===== config.mk =====
export PLATFORM = asap7
export DESIGN_NAME = dpram_port_arbiter
export DESIGN_NICKNAME = d
export VERILOG_FILES = /design/src/rtl/dpram_port_arbiter.sv
export SDC_FILE = /design/constraint.sdc
export NUM_CORES = 1
export LEC_CHECK = 0
export ABC_AREA = 1
export BUFFER_PORTS_ARGS = -buffer_cell BUFx4_ASAP7_75t_R
export CAP_MARGIN = 20
export CORE_MARGIN = 0.75
export CORE_UTILIZATION = 28
export CORNER = BC
export DETAILED_ROUTE_END_ITERATION = 12
export HOLD_SLACK_MARGIN = 10.0
export PLACE_DENSITY_LB_ADDON = 0.1
export SKIP_LAST_GASP = 1
export SLEW_MARGIN = 0
export SYNTH_ARGS = -nofsm -noshare
export SYNTH_HDL_FRONTEND = slang
export SYNTH_SLANG_ARGS = --single-unit
export TNS_END_PERCENT = 30

===== constraint.sdc =====
# times in ps, capacitances in fF
create_clock -name clk_i -period 140 [get_ports clk_i]
set_input_delay 7 -clock clk_i [delete_from_list [all_inputs] [get_ports clk_i]]
set_output_delay 7 -clock clk_i [all_outputs]
set_load 2 [all_outputs]

===== src/rtl/dpram_port_arbiter.sv =====
// dpram_port_arbiter
//
// Shares data port B of the dual-port program/data RAM between two masters:
// master 0 (core data interface) and master 1 (loader / debug). One
// single-cycle RAM access is issued per clock. A master may lock the port
// for read-modify-write sequences, and a watchdog breaks locks that are held
// for LOCK_MAX consecutive cycles.
//
// Build option:
//   ARB_ROUND_ROBIN_EN  defined   -> idle ties go to the master that was not
//                                    granted most recently.
//                       undefined -> fixed priority, master 0 wins ties.
//
// Ports:
//   clk_i, rst_i                  clock, synchronous active-high reset
//   mN_req_i/we_i/lock_i          request, write enable, hold-ownership flag
//   mN_addr_i/wdata_i             access address and write data
//   mN_gnt_o                      access accepted this cycle (combinational)
//   mN_rvalid_o/rdata_o           read return, one cycle after the grant
//   lock_err_o                    one-cycle pulse when the watchdog fires
//   mem_we_o/addr_o/data_o        to RAM we_b/addr_b/data_b
//   mem_data_i                    from RAM q_b (registered inside the RAM)
module dpram_port_arbiter #(
    parameter int WIDTH      = 32,
    parameter int ADDR_WIDTH = 32,
    parameter int LOCK_MAX   = 16
) (
    input  logic                  clk_i,
    input  logic                  rst_i,
    input  logic                  m0_req_i,
    input  logic                  m0_we_i,
    input  logic                  m0_lock_i,
    input  logic [ADDR_WIDTH-1:0] m0_addr_i,
    input  logic [WIDTH-1:0]      m0_wdata_i,
    input  logic                  m1_req_i,
    input  logic                  m1_we_i,
    input  logic                  m1_lock_i,
    input  logic [ADDR_WIDTH-1:0] m1_addr_i,
    input  logic [WIDTH-1:0]      m1_wdata_i,
    output logic                  m0_gnt_o,
    output logic                  m1_gnt_o,
    output logic                  m0_rvalid_o,
    output logic                  m1_rvalid_o,
    output logic [WIDTH-1:0]      m0_rdata_o,
    output logic [WIDTH-1:0]      m1_rdata_o,
    output logic                  lock_err_o,
    output logic                  mem_we_o,
    output logic [ADDR_WIDTH-1:0] mem_addr_o,
    output logic [WIDTH-1:0]      mem_data_o,
    input  logic [WIDTH-1:0]      mem_data_i
);

    localparam int              CNT_W    = $clog2(LOCK_MAX);
    localparam logic [CNT_W-1:0] CNT_LAST = CNT_W'(LOCK_MAX - 1);

    typedef enum logic [1:0] {
        IDLE  = 2'd0,
        LOCK0 = 2'd1,
        LOCK1 = 2'd2
    } state_t;

    state_t           r_state;
    logic [CNT_W-1:0] r_cnt;       // completed cycles in the current lock
    logic             r_rvalid0;
    logic             r_rvalid1;
    logic             r_lock_err;
`ifdef ARB_ROUND_ROBIN_EN
    logic             r_last;      // 1 = master 1 was granted most recently
`endif

    logic w_gnt0;
    logic w_gnt1;

    // Grant decision: purely combinational so an accepted access reaches
    // the RAM in the same cycle it is requested.
    always_comb begin
        w_gnt0 = 1'b0;
        w_gnt1 = 1'b0;
        if (!rst_i) begin
            case (r_state)
                IDLE: begin
                    if (m0_req_i && m1_req_i) begin
`ifdef ARB_ROUND_ROBIN_EN
                        w_gnt0 = r_last;
                        w_gnt1 = ~r_last;
`else
                        w_gnt0 = 1'b1;
`endif
                    end else begin
                        w_gnt0 = m0_req_i;
                        w_gnt1 = m1_req_i;
                    end
                end
                LOCK0:   w_gnt0 = m0_req_i;
                LOCK1:   w_gnt1 = m1_req_i;
                default: ;
            endcase
        end
    end

    // RAM port mux; an idle port drives zeros so nothing spurious is written.
    always_comb begin
        mem_we_o   = 1'b0;
        mem_addr_o = '0;
        mem_data_o = '0;
        if (w_gnt0) begin
            mem_we_o   = m0_we_i;
            mem_addr_o = m0_addr_i;
            mem_data_o = m0_wdata_i;
        end else if (w_gnt1) begin
            mem_we_o   = m1_we_i;
            mem_addr_o = m1_addr_i;
            mem_data_o = m1_wdata_i;
        end
    end

    always_ff @(posedge clk_i) begin
        if (rst_i) begin
            r_state    <= IDLE;
            r_cnt      <= '0;
            r_rvalid0  <= 1'b0;
            r_rvalid1  <= 1'b0;
            r_lock_err <= 1'b0;
`ifdef ARB_ROUND_ROBIN_EN
            r_last     <= 1'b1;
`endif
        end else begin
            r_rvalid0  <= w_gnt0 & ~m0_we_i;
            r_rvalid1  <= w_gnt1 & ~m1_we_i;
            r_lock_err <= 1'b0;
`ifdef ARB_ROUND_ROBIN_EN
            if (w_gnt0) begin
                r_last <= 1'b0;
            end else if (w_gnt1) begin
                r_last <= 1'b1;
            end
`endif
            case (r_state)
                IDLE: begin
                    r_cnt <= '0;
                    if (w_gnt0 && m0_lock_i) begin
                        r_state <= LOCK0;
                    end else if (w_gnt1 && m1_lock_i) begin
                        r_state <= LOCK1;
                    end
                end
                LOCK0: begin
                    // Watchdog wins over everything; the access granted in
                    // this final locked cycle still completes normally.
                    if (r_cnt == CNT_LAST) begin
                        r_state    <= IDLE;
                        r_cnt      <= '0;
                        r_lock_err <= 1'b1;
`ifdef ARB_ROUND_ROBIN_EN
                        r_last     <= 1'b0;
`endif
                    end else if (!m0_req_i || !m0_lock_i) begin
                        r_state <= IDLE;
                        r_cnt   <= '0;
                    end else begin
                        r_cnt <= r_cnt + 1'b1;
                    end
                end
                LOCK1: begin
                    if (r_cnt == CNT_LAST) begin
                        r_state    <= IDLE;
                        r_cnt      <= '0;
                        r_lock_err <= 1'b1;
`ifdef ARB_ROUND_ROBIN_EN
                        r_last     <= 1'b1;
`endif
                    end else if (!m1_req_i || !m1_lock_i) begin
                        r_state <= IDLE;
                        r_cnt   <= '0;
                    end else begin
                        r_cnt <= r_cnt + 1'b1;
                    end
                end
                default: begin
                    r_state <= IDLE;
                    r_cnt   <= '0;
                end
            endcase
        end
    end

    // Registered flags are masked while reset is held so a read returning in
    // the reset cycle is dropped and every output shows its reset value.
    assign m0_gnt_o    = w_gnt0;
    assign m1_gnt_o    = w_gnt1;
    assign m0_rvalid_o = r_rvalid0 & ~rst_i;
    assign m1_rvalid_o = r_rvalid1 & ~rst_i;
    assign m0_rdata_o  = m0_rvalid_o ? mem_data_i : '0;
    assign m1_rdata_o  = m1_rvalid_o ? mem_data_i : '0;
    assign lock_err_o  = r_lock_err & ~rst_i;

endmodule


==> results.md, run 1 <==
* Worst Setup Slack, final at -52.9 ps
* Mapped Area at 23.1 sq um
* Max-cap violation count at 0
* Critical Path Fanout Max at 5
* Via density per instance at 6.36
* Worst-path clk slew at 14 ps
* Count of final setup violators at 130
* Std-Cell Rows at 33
* Post-route cell area at 57.5 sq um
* Peak Freq at 5.19 GHz
* Finished Layout Cells at 596
* Final Hold Vio Count at 0
* Setup slack, reg-to-reg at -23 ps
* Die area at 112 sq um
* Post-synthesis compound-gate area fraction at 37.0%
* Most common cell after layout, fill and taps aside: BUFx4
* Routed Antenna Nets at 0
* Setup crit start kind: register
* Clock Latency Late Sink at 29 ps
* Fin util at 71.1%
* CP arrival at 186 ps
* Adder-cell share of the synthesized area at 0%
* CTS tree: done
* Seq cells post-synth at 9
* Share of cells above drive strength 1 at 78.7%
* Wire length on M3 at 516 um
* Starting DRT DRC Count at 110
* CTS max path bufs at 2
* Num ports at 302
* Max H-tree Level at 1
* Status: finished, violations left
* Seq/Total Area, Yosys at 11.4%
* Core ar. at 80.8 sq um
* CTS buffer count at 3
* Mapped Cells at 217
* Die Height at 10.6 um
* Critical path capture point type: output pin
* First drt pass iteration count at 3
* Horiz. Die Dim at 10.6 um
* M4 routed WL at 227 um
* Syn avg cell area at 0.106 sq um
* DRC Markers at 0
* GPL Wtd Cong at 0.587
* Worst Max-Slew Pin Slew at 41.4 ps
* Worst setup path category: register to output pin
* I/O Buffers at 301
* Yosys warning total at 1
* Clock tree root driver cell: BUFx2
* PD cells at 15300 nW/um^2
* Fin crit share at 138%
* Clk sink count at 9
* Post-synthesis simple-gate area fraction at 36.8%
* Diode count at 0
* Grt total ovfl at 0
* Slew Viols, Final at 0
* Vias at 3789
* Gr usage total at 12.9%
* Initial Util at 28.6%
* First-pass GRT wire length at 1.86 mm
* Number of fill cells at 456
* CP required at 133 ps
* P&R area growth vs syn at 149%
* Hold Path Class: input port to register
* Dpl cell area at 55.7 sq um
* DP HPWL at 1.07 mm
* NumNets Final at 699
* Failing checks: negative setup slack
* Worst VDD drop at 0.00535 V
* Post-Route WL at 1.25 mm
* Vias in the first global route at 3839
* WL/cell at 2.10 um
* Leak at 0.0425 uW
* Slew Limit Headroom at 87.0%
* M2 WL at 380 um
* Largest net degree at the start of global routing at 45
* Final min period at 193 ps
* Synth cell types at 20
* Inst Count DP at 580
* RSZ-0062 raised after global routing: true
* Skew final at 1.91 ps
* Syn_nets at 385
* XOR/XNOR Fraction of Synth Area at 1.39%
* Main combinational cell family by area after synthesis: compound AO/OA/AOI/OAI gates
* Leading cell types in the layout, fill and taps excluded: 297 x BUFx4, 66 x AND2x2, 65 x AO32x1
-- cells in the mapped netlist (all sizes together) --
master / count / area share (%)
AND3: 4 / 1.5
OR4: 1 / 0.44
AND2: 66 / 25
AO32: 65 / 33
INV: 10 / 2.0
XOR2: 2 / 1.4
OAI21: 3 / 1.5
OA211: 1 / 0.51
OAI22: 1 / 0.63
NOR2: 13 / 5.4
AOI21: 3 / 1.5
NAND2: 9 / 3.7
NAND3: 1 / 0.69
BUF: 29 / 11
DFFHQN: 9 / 11
-- area by class of cell --
type,count,area (sq um),area share (%)
multi-input cells,169,17.4,30.2
well taps,66,1.92,3.35
repair buffers,338,34.6,60.2
flip-flops and latches,9,2.62,4.56
clock buffers,4,0.452,0.786
inverters,10,0.510,0.887
-- through the flow --
step | power (uW) | setup slack, ps | hold WS (ps) | setup TNS [ps]
floorplan | 393 | -2.59 | 3.40 | -132
global placement | 732 | -19.8 | 21.5 | -859
detailed placement | 736 | -22.3 | 21.7 | -875
CTS | 855 | -41.9 | 13.3 | -3444
global route | 905 | -59.5 | 12.5 | -4901
finish | 879 | -52.9 | 12.7 | -4191
-- logic make-up after synthesis --
logic type      after synthesis
simple gates                 94
compound gates               73
buf+inv                      39
flops                         9
xor+xnor                      2
-- timing repair --
item,4_1_cts,5_1_grt
setup buffers,0,6
gates resized for setup,4,9
setup endpoints to repair,132,134
endpoints found under the hold margin,3,0
pin swaps,2,5
gates cloned,0,2
hold buffers,5,0
-- worst max-delay path, cell delays in order (launching register included) --
cell      delay [ps]
DFFHQNx1          42
BUFx3             18
NAND2x2           10
NOR2x2            15
BUFx6f            17
BUFx6f            12
AO32x1            21
BUFx4             20
-- final timing paths --
path | start | to | cells past startpoint
worst max register to register | r_state[1] | r_cnt[0] | 8
worst min register to register | r_cnt[3] | r_cnt[3] | 2
worst max-delay path | r_state[1] | mem_data_o[23] | 7
worst min-delay path | m1_we_i | r_rvalid1 | 4
-- state kept, by name (all words and copies together) (netlist names) --
signal and count:
r_state 2, r_cnt 4, r_rvalid0 1, r_lock_err 1, r_rvalid1 1
-- power breakdown --
part           internal [uW]  switching [uW]  total [uW]
Clock                   76.5            38.2         115
Combinational            404             250         655
Sequential               106            3.80         110
-- routing by layer --
metal / part of all wire [%] / global-route usage, % / vias up
M6: 0 / 0 / 0
M1: - / - / 1449
M4: 18 / 9.94 / 161
M5: 10 / 6.35 / 0
M2: 30 / 23.8 / 1768
M3: 41 / 23.8 / 411
M7: 0 / 0 / -
(Power assumes the default switching activity.)
==> run 2, diff against run 1 <==
- ABC_AREA: 1 -> default
- CORE_UTILIZATION: 28 -> 27
==> run 2 against run 1 <==
The run still ends with negative setup slack unresolved. Critical endpoint is now mem_data_o[21]. Critical path type unchanged. Clock skew down 0.39 ps. Hold slack lost 1.7 ps. Clock-buffer cell count stayed put. Combinational power down 37%.
==> results.md, run 2 <==
* PD cells at 10800 nW/um^2
* Syn avg cell area at 0.106 sq um
* NumNets Final at 668
* Leading cell types in the layout, fill and taps excluded: 301 x BUFx4, 70 x AND2x2, 63 x AO32x1
* Vias at 3643
* Setup crit start kind: register
* First drt pass iteration count at 4
* Dpl cell area at 53.8 sq um
* DP HPWL at 1.00 mm
* Die area at 109 sq um
* Seq/Total Area, Yosys at 12.2%
* Mapped Cells at 202
* Final Hold Vio Count at 0
* Synth area leaders: AO32x1 34%, AND2x2 29%, DFFHQNx1 12%
* Starting DRT DRC Count at 118
* Std-Cell Rows at 32
* Critical Path Fanout Max at 20
* Leak at 0.0407 uW
* Diode count at 0
* CTS tree: done
* DRC Markers at 0
* Worst Setup Slack, final at -50.6 ps
* Grt total ovfl at 0
* Area leader, netlist: AO32x1
* Max H-tree Level at 1
* Total Power at 588 uW
* GPL Wtd Cong at 0.584
* P&R area growth vs syn at 154%
* Post-synth top cells: 70 x AND2x2, 63 x AO32x1, 22 x BUFx2
* First-pass GRT wire length at 1.77 mm
* Share of cells above drive strength 1 at 81.2%
* Peak Freq at 5.25 GHz
* Most flops, register: r_cnt
* Num ports at 302
* Primary FF master, synth: DFFHQNx1
* CTS max path bufs at 2
* Critical path capture point type: output pin
* Slew Viols, Final at 0
* WL/cell at 2.04 um
* Worst Max-Slew Pin Slew at 68.2 ps
* RSZ-0062 raised after global routing: true
* Skew final at 1.52 ps
* Initial Util at 27.9%
* Yosys top cell area share at 34.2%
* Number of fill cells at 453
* Routed Antenna Nets at 0
* CTS buffer count at 3
* Fin crit share at 136%
* Post-route cell area at 54.4 sq um
* Gr usage total at 12.4%
* Worst-path clk slew at 13 ps
* Clk sink count at 9
* Seq cells post-synth at 9
* Largest net degree at the start of global routing at 71
* Post-CTS Setup Repair Bufs at 0
* Worst VDD drop at 0.00367 V
* Post-Route WL at 1.15 mm
* Clock Latency Late Sink at 29 ps
* Yosys warning total at 1
* Via density per instance at 6.47
* Horiz. Die Dim at 10.4 um
* Largest register FFs at 4
* Clock tree root driver cell: BUFx2
* Status: finished, violations left
* Post-Place Worst Slack at -17.3 ps
* Syn_nets at 370
* Top flop regs: r_cnt (4), r_state (2)
* I/O Buffers at 301
* Final min period at 191 ps
* CP required at 133 ps
* Fin util at 70.7%
* Failing checks: negative setup slack
* Synth async-reset ratio at 0%
* Core ar. at 77.0 sq um
* Count of final setup violators at 134
* Synth cell types at 22
* Hold Path Class: input port to register
* Most frequent cell after synthesis: AND2x2
* CP arrival at 184 ps
* Max-cap violation count at 0
* Slew Limit Headroom at 78.7%
* Die Height at 10.4 um
* Most common cell after layout, fill and taps aside: BUFx4
* Worst setup path category: register to output pin
* Mapped Area at 21.5 sq um
* Vias in the first global route at 3780
* Fin Setup TNS at -3592 ps
[run 2: final cells by class]
type                       count  area (sq um)  share of cell area (%)
clock buffer                   4         0.292                   0.536
inverter                       7         0.350                   0.643
multi-input combinational    158          16.1                    29.5
sequential                     9          2.64                    4.85
tap                           64          1.87                    3.43
timing repair buffer         321          33.2                    61.0
[run 2: stage by stage]
| step | hold slack (ps) | cells |
|---|---|---|
| 5_1_grt | 10.5 | 563 |
| 3_3_place_gp | 28.8 | 555 |
| 6_report | 11.0 | 563 |
| 2_1_floorplan | 11.0 | 202 |
| 4_1_cts | 10.8 | 563 |
| 3_5_place_dp | 28.6 | 555 |
[run 2: final timing paths]
path	start	endpoint	slack [ps]	cells after the start
max	r_state[1]	mem_data_o[21]	-51	5
min	m1_we_i	r_rvalid1	11	4
max reg2reg	r_state[1]	r_cnt[3]	-3	5
min reg2reg	r_cnt[3]	r_cnt[3]	45	2
[run 2: kinds of logic (layout without fill, tap and decap cells)]
group	count (synthesis)	count (layout)	synth area share, %
and+or+nand+nor	87	87	35.9
DFF	9	9	12.2
xor gates and xnor gates	2	2	1.49
buffers and inverters	35	332	12.9
AOI/OAI and AO/OA	69	69	37.5
[run 2: report_power, final]
part | total [uW] | switching, uW | internal (uW)
Sequential | 99.9 | 0.928 | 99.0
Combinational | 415 | 130 | 285
Clock | 72.5 | 34.7 | 37.8
Total | 588 | 166 | 422
[run 2: critical path: stages (launching register included)]
cell and delay (ps):
DFFHQNx2 46, NAND2x1 10, AND4x2 34, BUFx6f 20, AO32x1 21, BUFx4 19
[run 2: what timing repair did]
| item | in CTS | in global routing |
|---|---|---|
| endpoints found under the setup margin | 134 | 137 |
| hold buffers | 3 | 0 |
| hold endpoints to repair | 2 | 0 |
| pin swaps | 1 | 0 |
| cloned | 1 | 0 |
| resized for setup | 4 | 0 |
[run 2: layer usage]
metal | vias up | wire (um) | global-route usage [%]
M2 | 1690 | 347 | 22.0
M1 | 1381 | - | -
M4 | 182 | 167 | 8.51
M5 | 0 | 149 | 8.13
M7 | - | 0 | 0
M6 | 0 | 0 | 0
M3 | 390 | 485 | 22.8
==> run 3, diff against run 2 <==
- CORE_AREA: default -> 0.8 0.8 9.7 9.9
- CORE_MARGIN: 0.75 -> default
- CORE_UTILIZATION: 27 -> default
- DIE_AREA: default -> 0 0 10.5 10.7
- clock period: 140 -> 240 ps (I/O delays scaled with it)
==> run 3 against run 2 <==
Worst setup slack improved by 59 ps. Utilization fell by 3.6 points. Clock skew rose by 0.16 ps. Combinational power fell by 43%. The flow now finishes without violations. Via count fell by 1.7%.
==> results.md, run 3 (synthesized netlist as in run 2, its figures left out) <==
* CP max-delay cell: DFFHQNx1
* Count of final setup violators at 0
* DP HPWL at 1.03 mm
* First drt pass iteration count at 4
* # resized after CTS at 0
* Worst setup path category: register to output pin
* Critical Path Fanout Max at 41
* Starting DRT DRC Count at 90
* Clk sink count at 9
* Worst VDD drop at 0.00174 V
* Final Hold Vio Count at 0
* RSZ-0062 raised after global routing: false
* First-pass GRT wire length at 1.75 mm
* Worst-path clk slew at 13 ps
* Hold wc startpoint: m0_we_i
* GPL Wtd Cong at 0.597
* CP peak stage delay at 51 ps
* R2R cell count at 4
* Die Height at 10.7 um
* CP arrival at 220 ps
* Leak at 0.0389 uW
* Top flop regs: r_cnt (4), r_state (2)
* Vias at 3581
* Most flops, register: r_cnt
* P&R area growth vs syn at 147%
* Initial Util at 27.2%
* Slew Viols, Final at 0
* Leading cell types in the layout, fill and taps excluded: 301 x BUFx4, 70 x AND2x2, 63 x AO32x1
* Slew Limit Headroom at 57.3%
* Worst Max-Slew Pin Slew at 137 ps
* Num ports at 302
* NumNets Final at 658
* Via density per instance at 6.45
* Share of cells above drive strength 1 at 80.6%
* Routed Antenna Nets at 0
* Core ar. at 78.9 sq um
* Critical path capture point type: output pin
* Largest net degree at the start of global routing at 71
* Horiz. Die Dim at 10.5 um
* Max-cap violation count at 0
* I/O Buffers at 301
* Most common cell after layout, fill and taps aside: BUFx4
* Fin Setup TNS at 0 ps
* WL/cell at 2.13 um
* CTS tree: done
* Post-route cell area at 53.0 sq um
* Setup slack, reg-to-reg at 67 ps
* Worst R2R End: r_state[0]
* Post-Route WL at 1.18 mm
* Final min period at 232 ps
* Clock tree root driver cell: BUFx2
* Skew final at 1.68 ps
* CTS max path bufs at 2
* Hold Path Class: input port to register
* Endpoint, Worst Hold: r_rvalid0
* Grt total ovfl at 0
* Fin crit share at 96.5%
* Largest register FFs at 4
* CTS buffer count at 3
* Dpl cell area at 52.5 sq um
* Status: complete, no violations
* Max H-tree Level at 1
* CP cell instances: NAND2x1 -> AND4x2 -> BUFx6f -> AO32x2 -> BUFx4
* Reg-to-Reg Start: r_state[1]
* CP required at 228 ps
* Gr usage total at 12.0%
* Vias in the first global route at 3591
* Clock Latency Late Sink at 28 ps
* DRC Markers at 0
* Die area at 112 sq um
* PD cells at 6330 nW/um^2
* Setup crit start kind: register
* Peak Freq at 4.32 GHz
* Hold depth at 4
* Std-Cell Rows at 33
* Diode count at 0
[run 3: worst max-delay path: cells and delay by family, from the launching register on]
family          cells  cell delay [ps]
flops               1               51
buf+inv             2               45
simple gates        2               57
compound gates      1               29
[run 3: area by class of cell]
class / instances / area (sq um)
repair buffers: 311 / 31.7
fillers: 429 / 25.9
multi-input cells: 158 / 16.1
flip-flops and latches: 9 / 2.62
well taps: 66 / 1.92
inverters: 7 / 0.350
clock buffers: 4 / 0.292
[run 3: worst max path at each step]
stage / startpoint / end / slack [ps] / cells after the start
floorplan: r_state[1] / mem_data_o[15] / 82 / 5
global placement: r_state[1] / mem_data_o[7] / 49 / 5
detailed placement: r_state[1] / mem_data_o[7] / 46 / 5
CTS: r_state[1] / mem_data_o[7] / 14 / 5
global route: r_state[1] / mem_data_o[7] / 4 / 5
finish: r_state[1] / mem_data_o[7] / 8 / 5
[run 3: metal layers]
layer  up-vias  wire [um]  part of all wire [%]  track usage [%]
M2        1659        331                    28             20.7
M5           0        152                    13             8.41
M4         161        219                    19             9.81
M7           -          0                     0                0
M3         400        477                    40             20.9
M6           0          0                     0                0
M1        1361          -                     -                -
[run 3: report_power, final]
part | leakage, uW | switching [uW] | internal (uW) | total (uW)
clock network | 0.000174 | 19.5 | 22.0 | 41.5
logic | 0.0373 | 74.9 | 160 | 235
registers | 0.00148 | 1.07 | 57.7 | 58.8
total | 0.0389 | 95.4 | 240 | 335
[run 3: stage by stage]
| step | setup slack [ps] | hold WS (ps) | std cells | util [%] | power, uW |
|---|---|---|---|---|---|
| floorplan | 82.1 | 16.0 | 202 | - | 139 |
| global placement | 49.3 | 33.4 | 548 | 66.5 | 293 |
| detailed placement | 46.1 | 33.4 | 548 | 66.5 | 295 |
| CTS | 14.4 | 14.0 | 555 | 67.2 | 336 |
| global route | 4.24 | 14.1 | 555 | 67.2 | 345 |
| finish | 8.46 | 13.6 | 555 | 67.2 | 335 |
[run 3: timing repair]
| item | in CTS | in global routing |
|---|---|---|
| hold buffers | 3 | 0 |
| setup buffers | 0 | 0 |
| endpoints found under the hold margin | 3 | 0 |
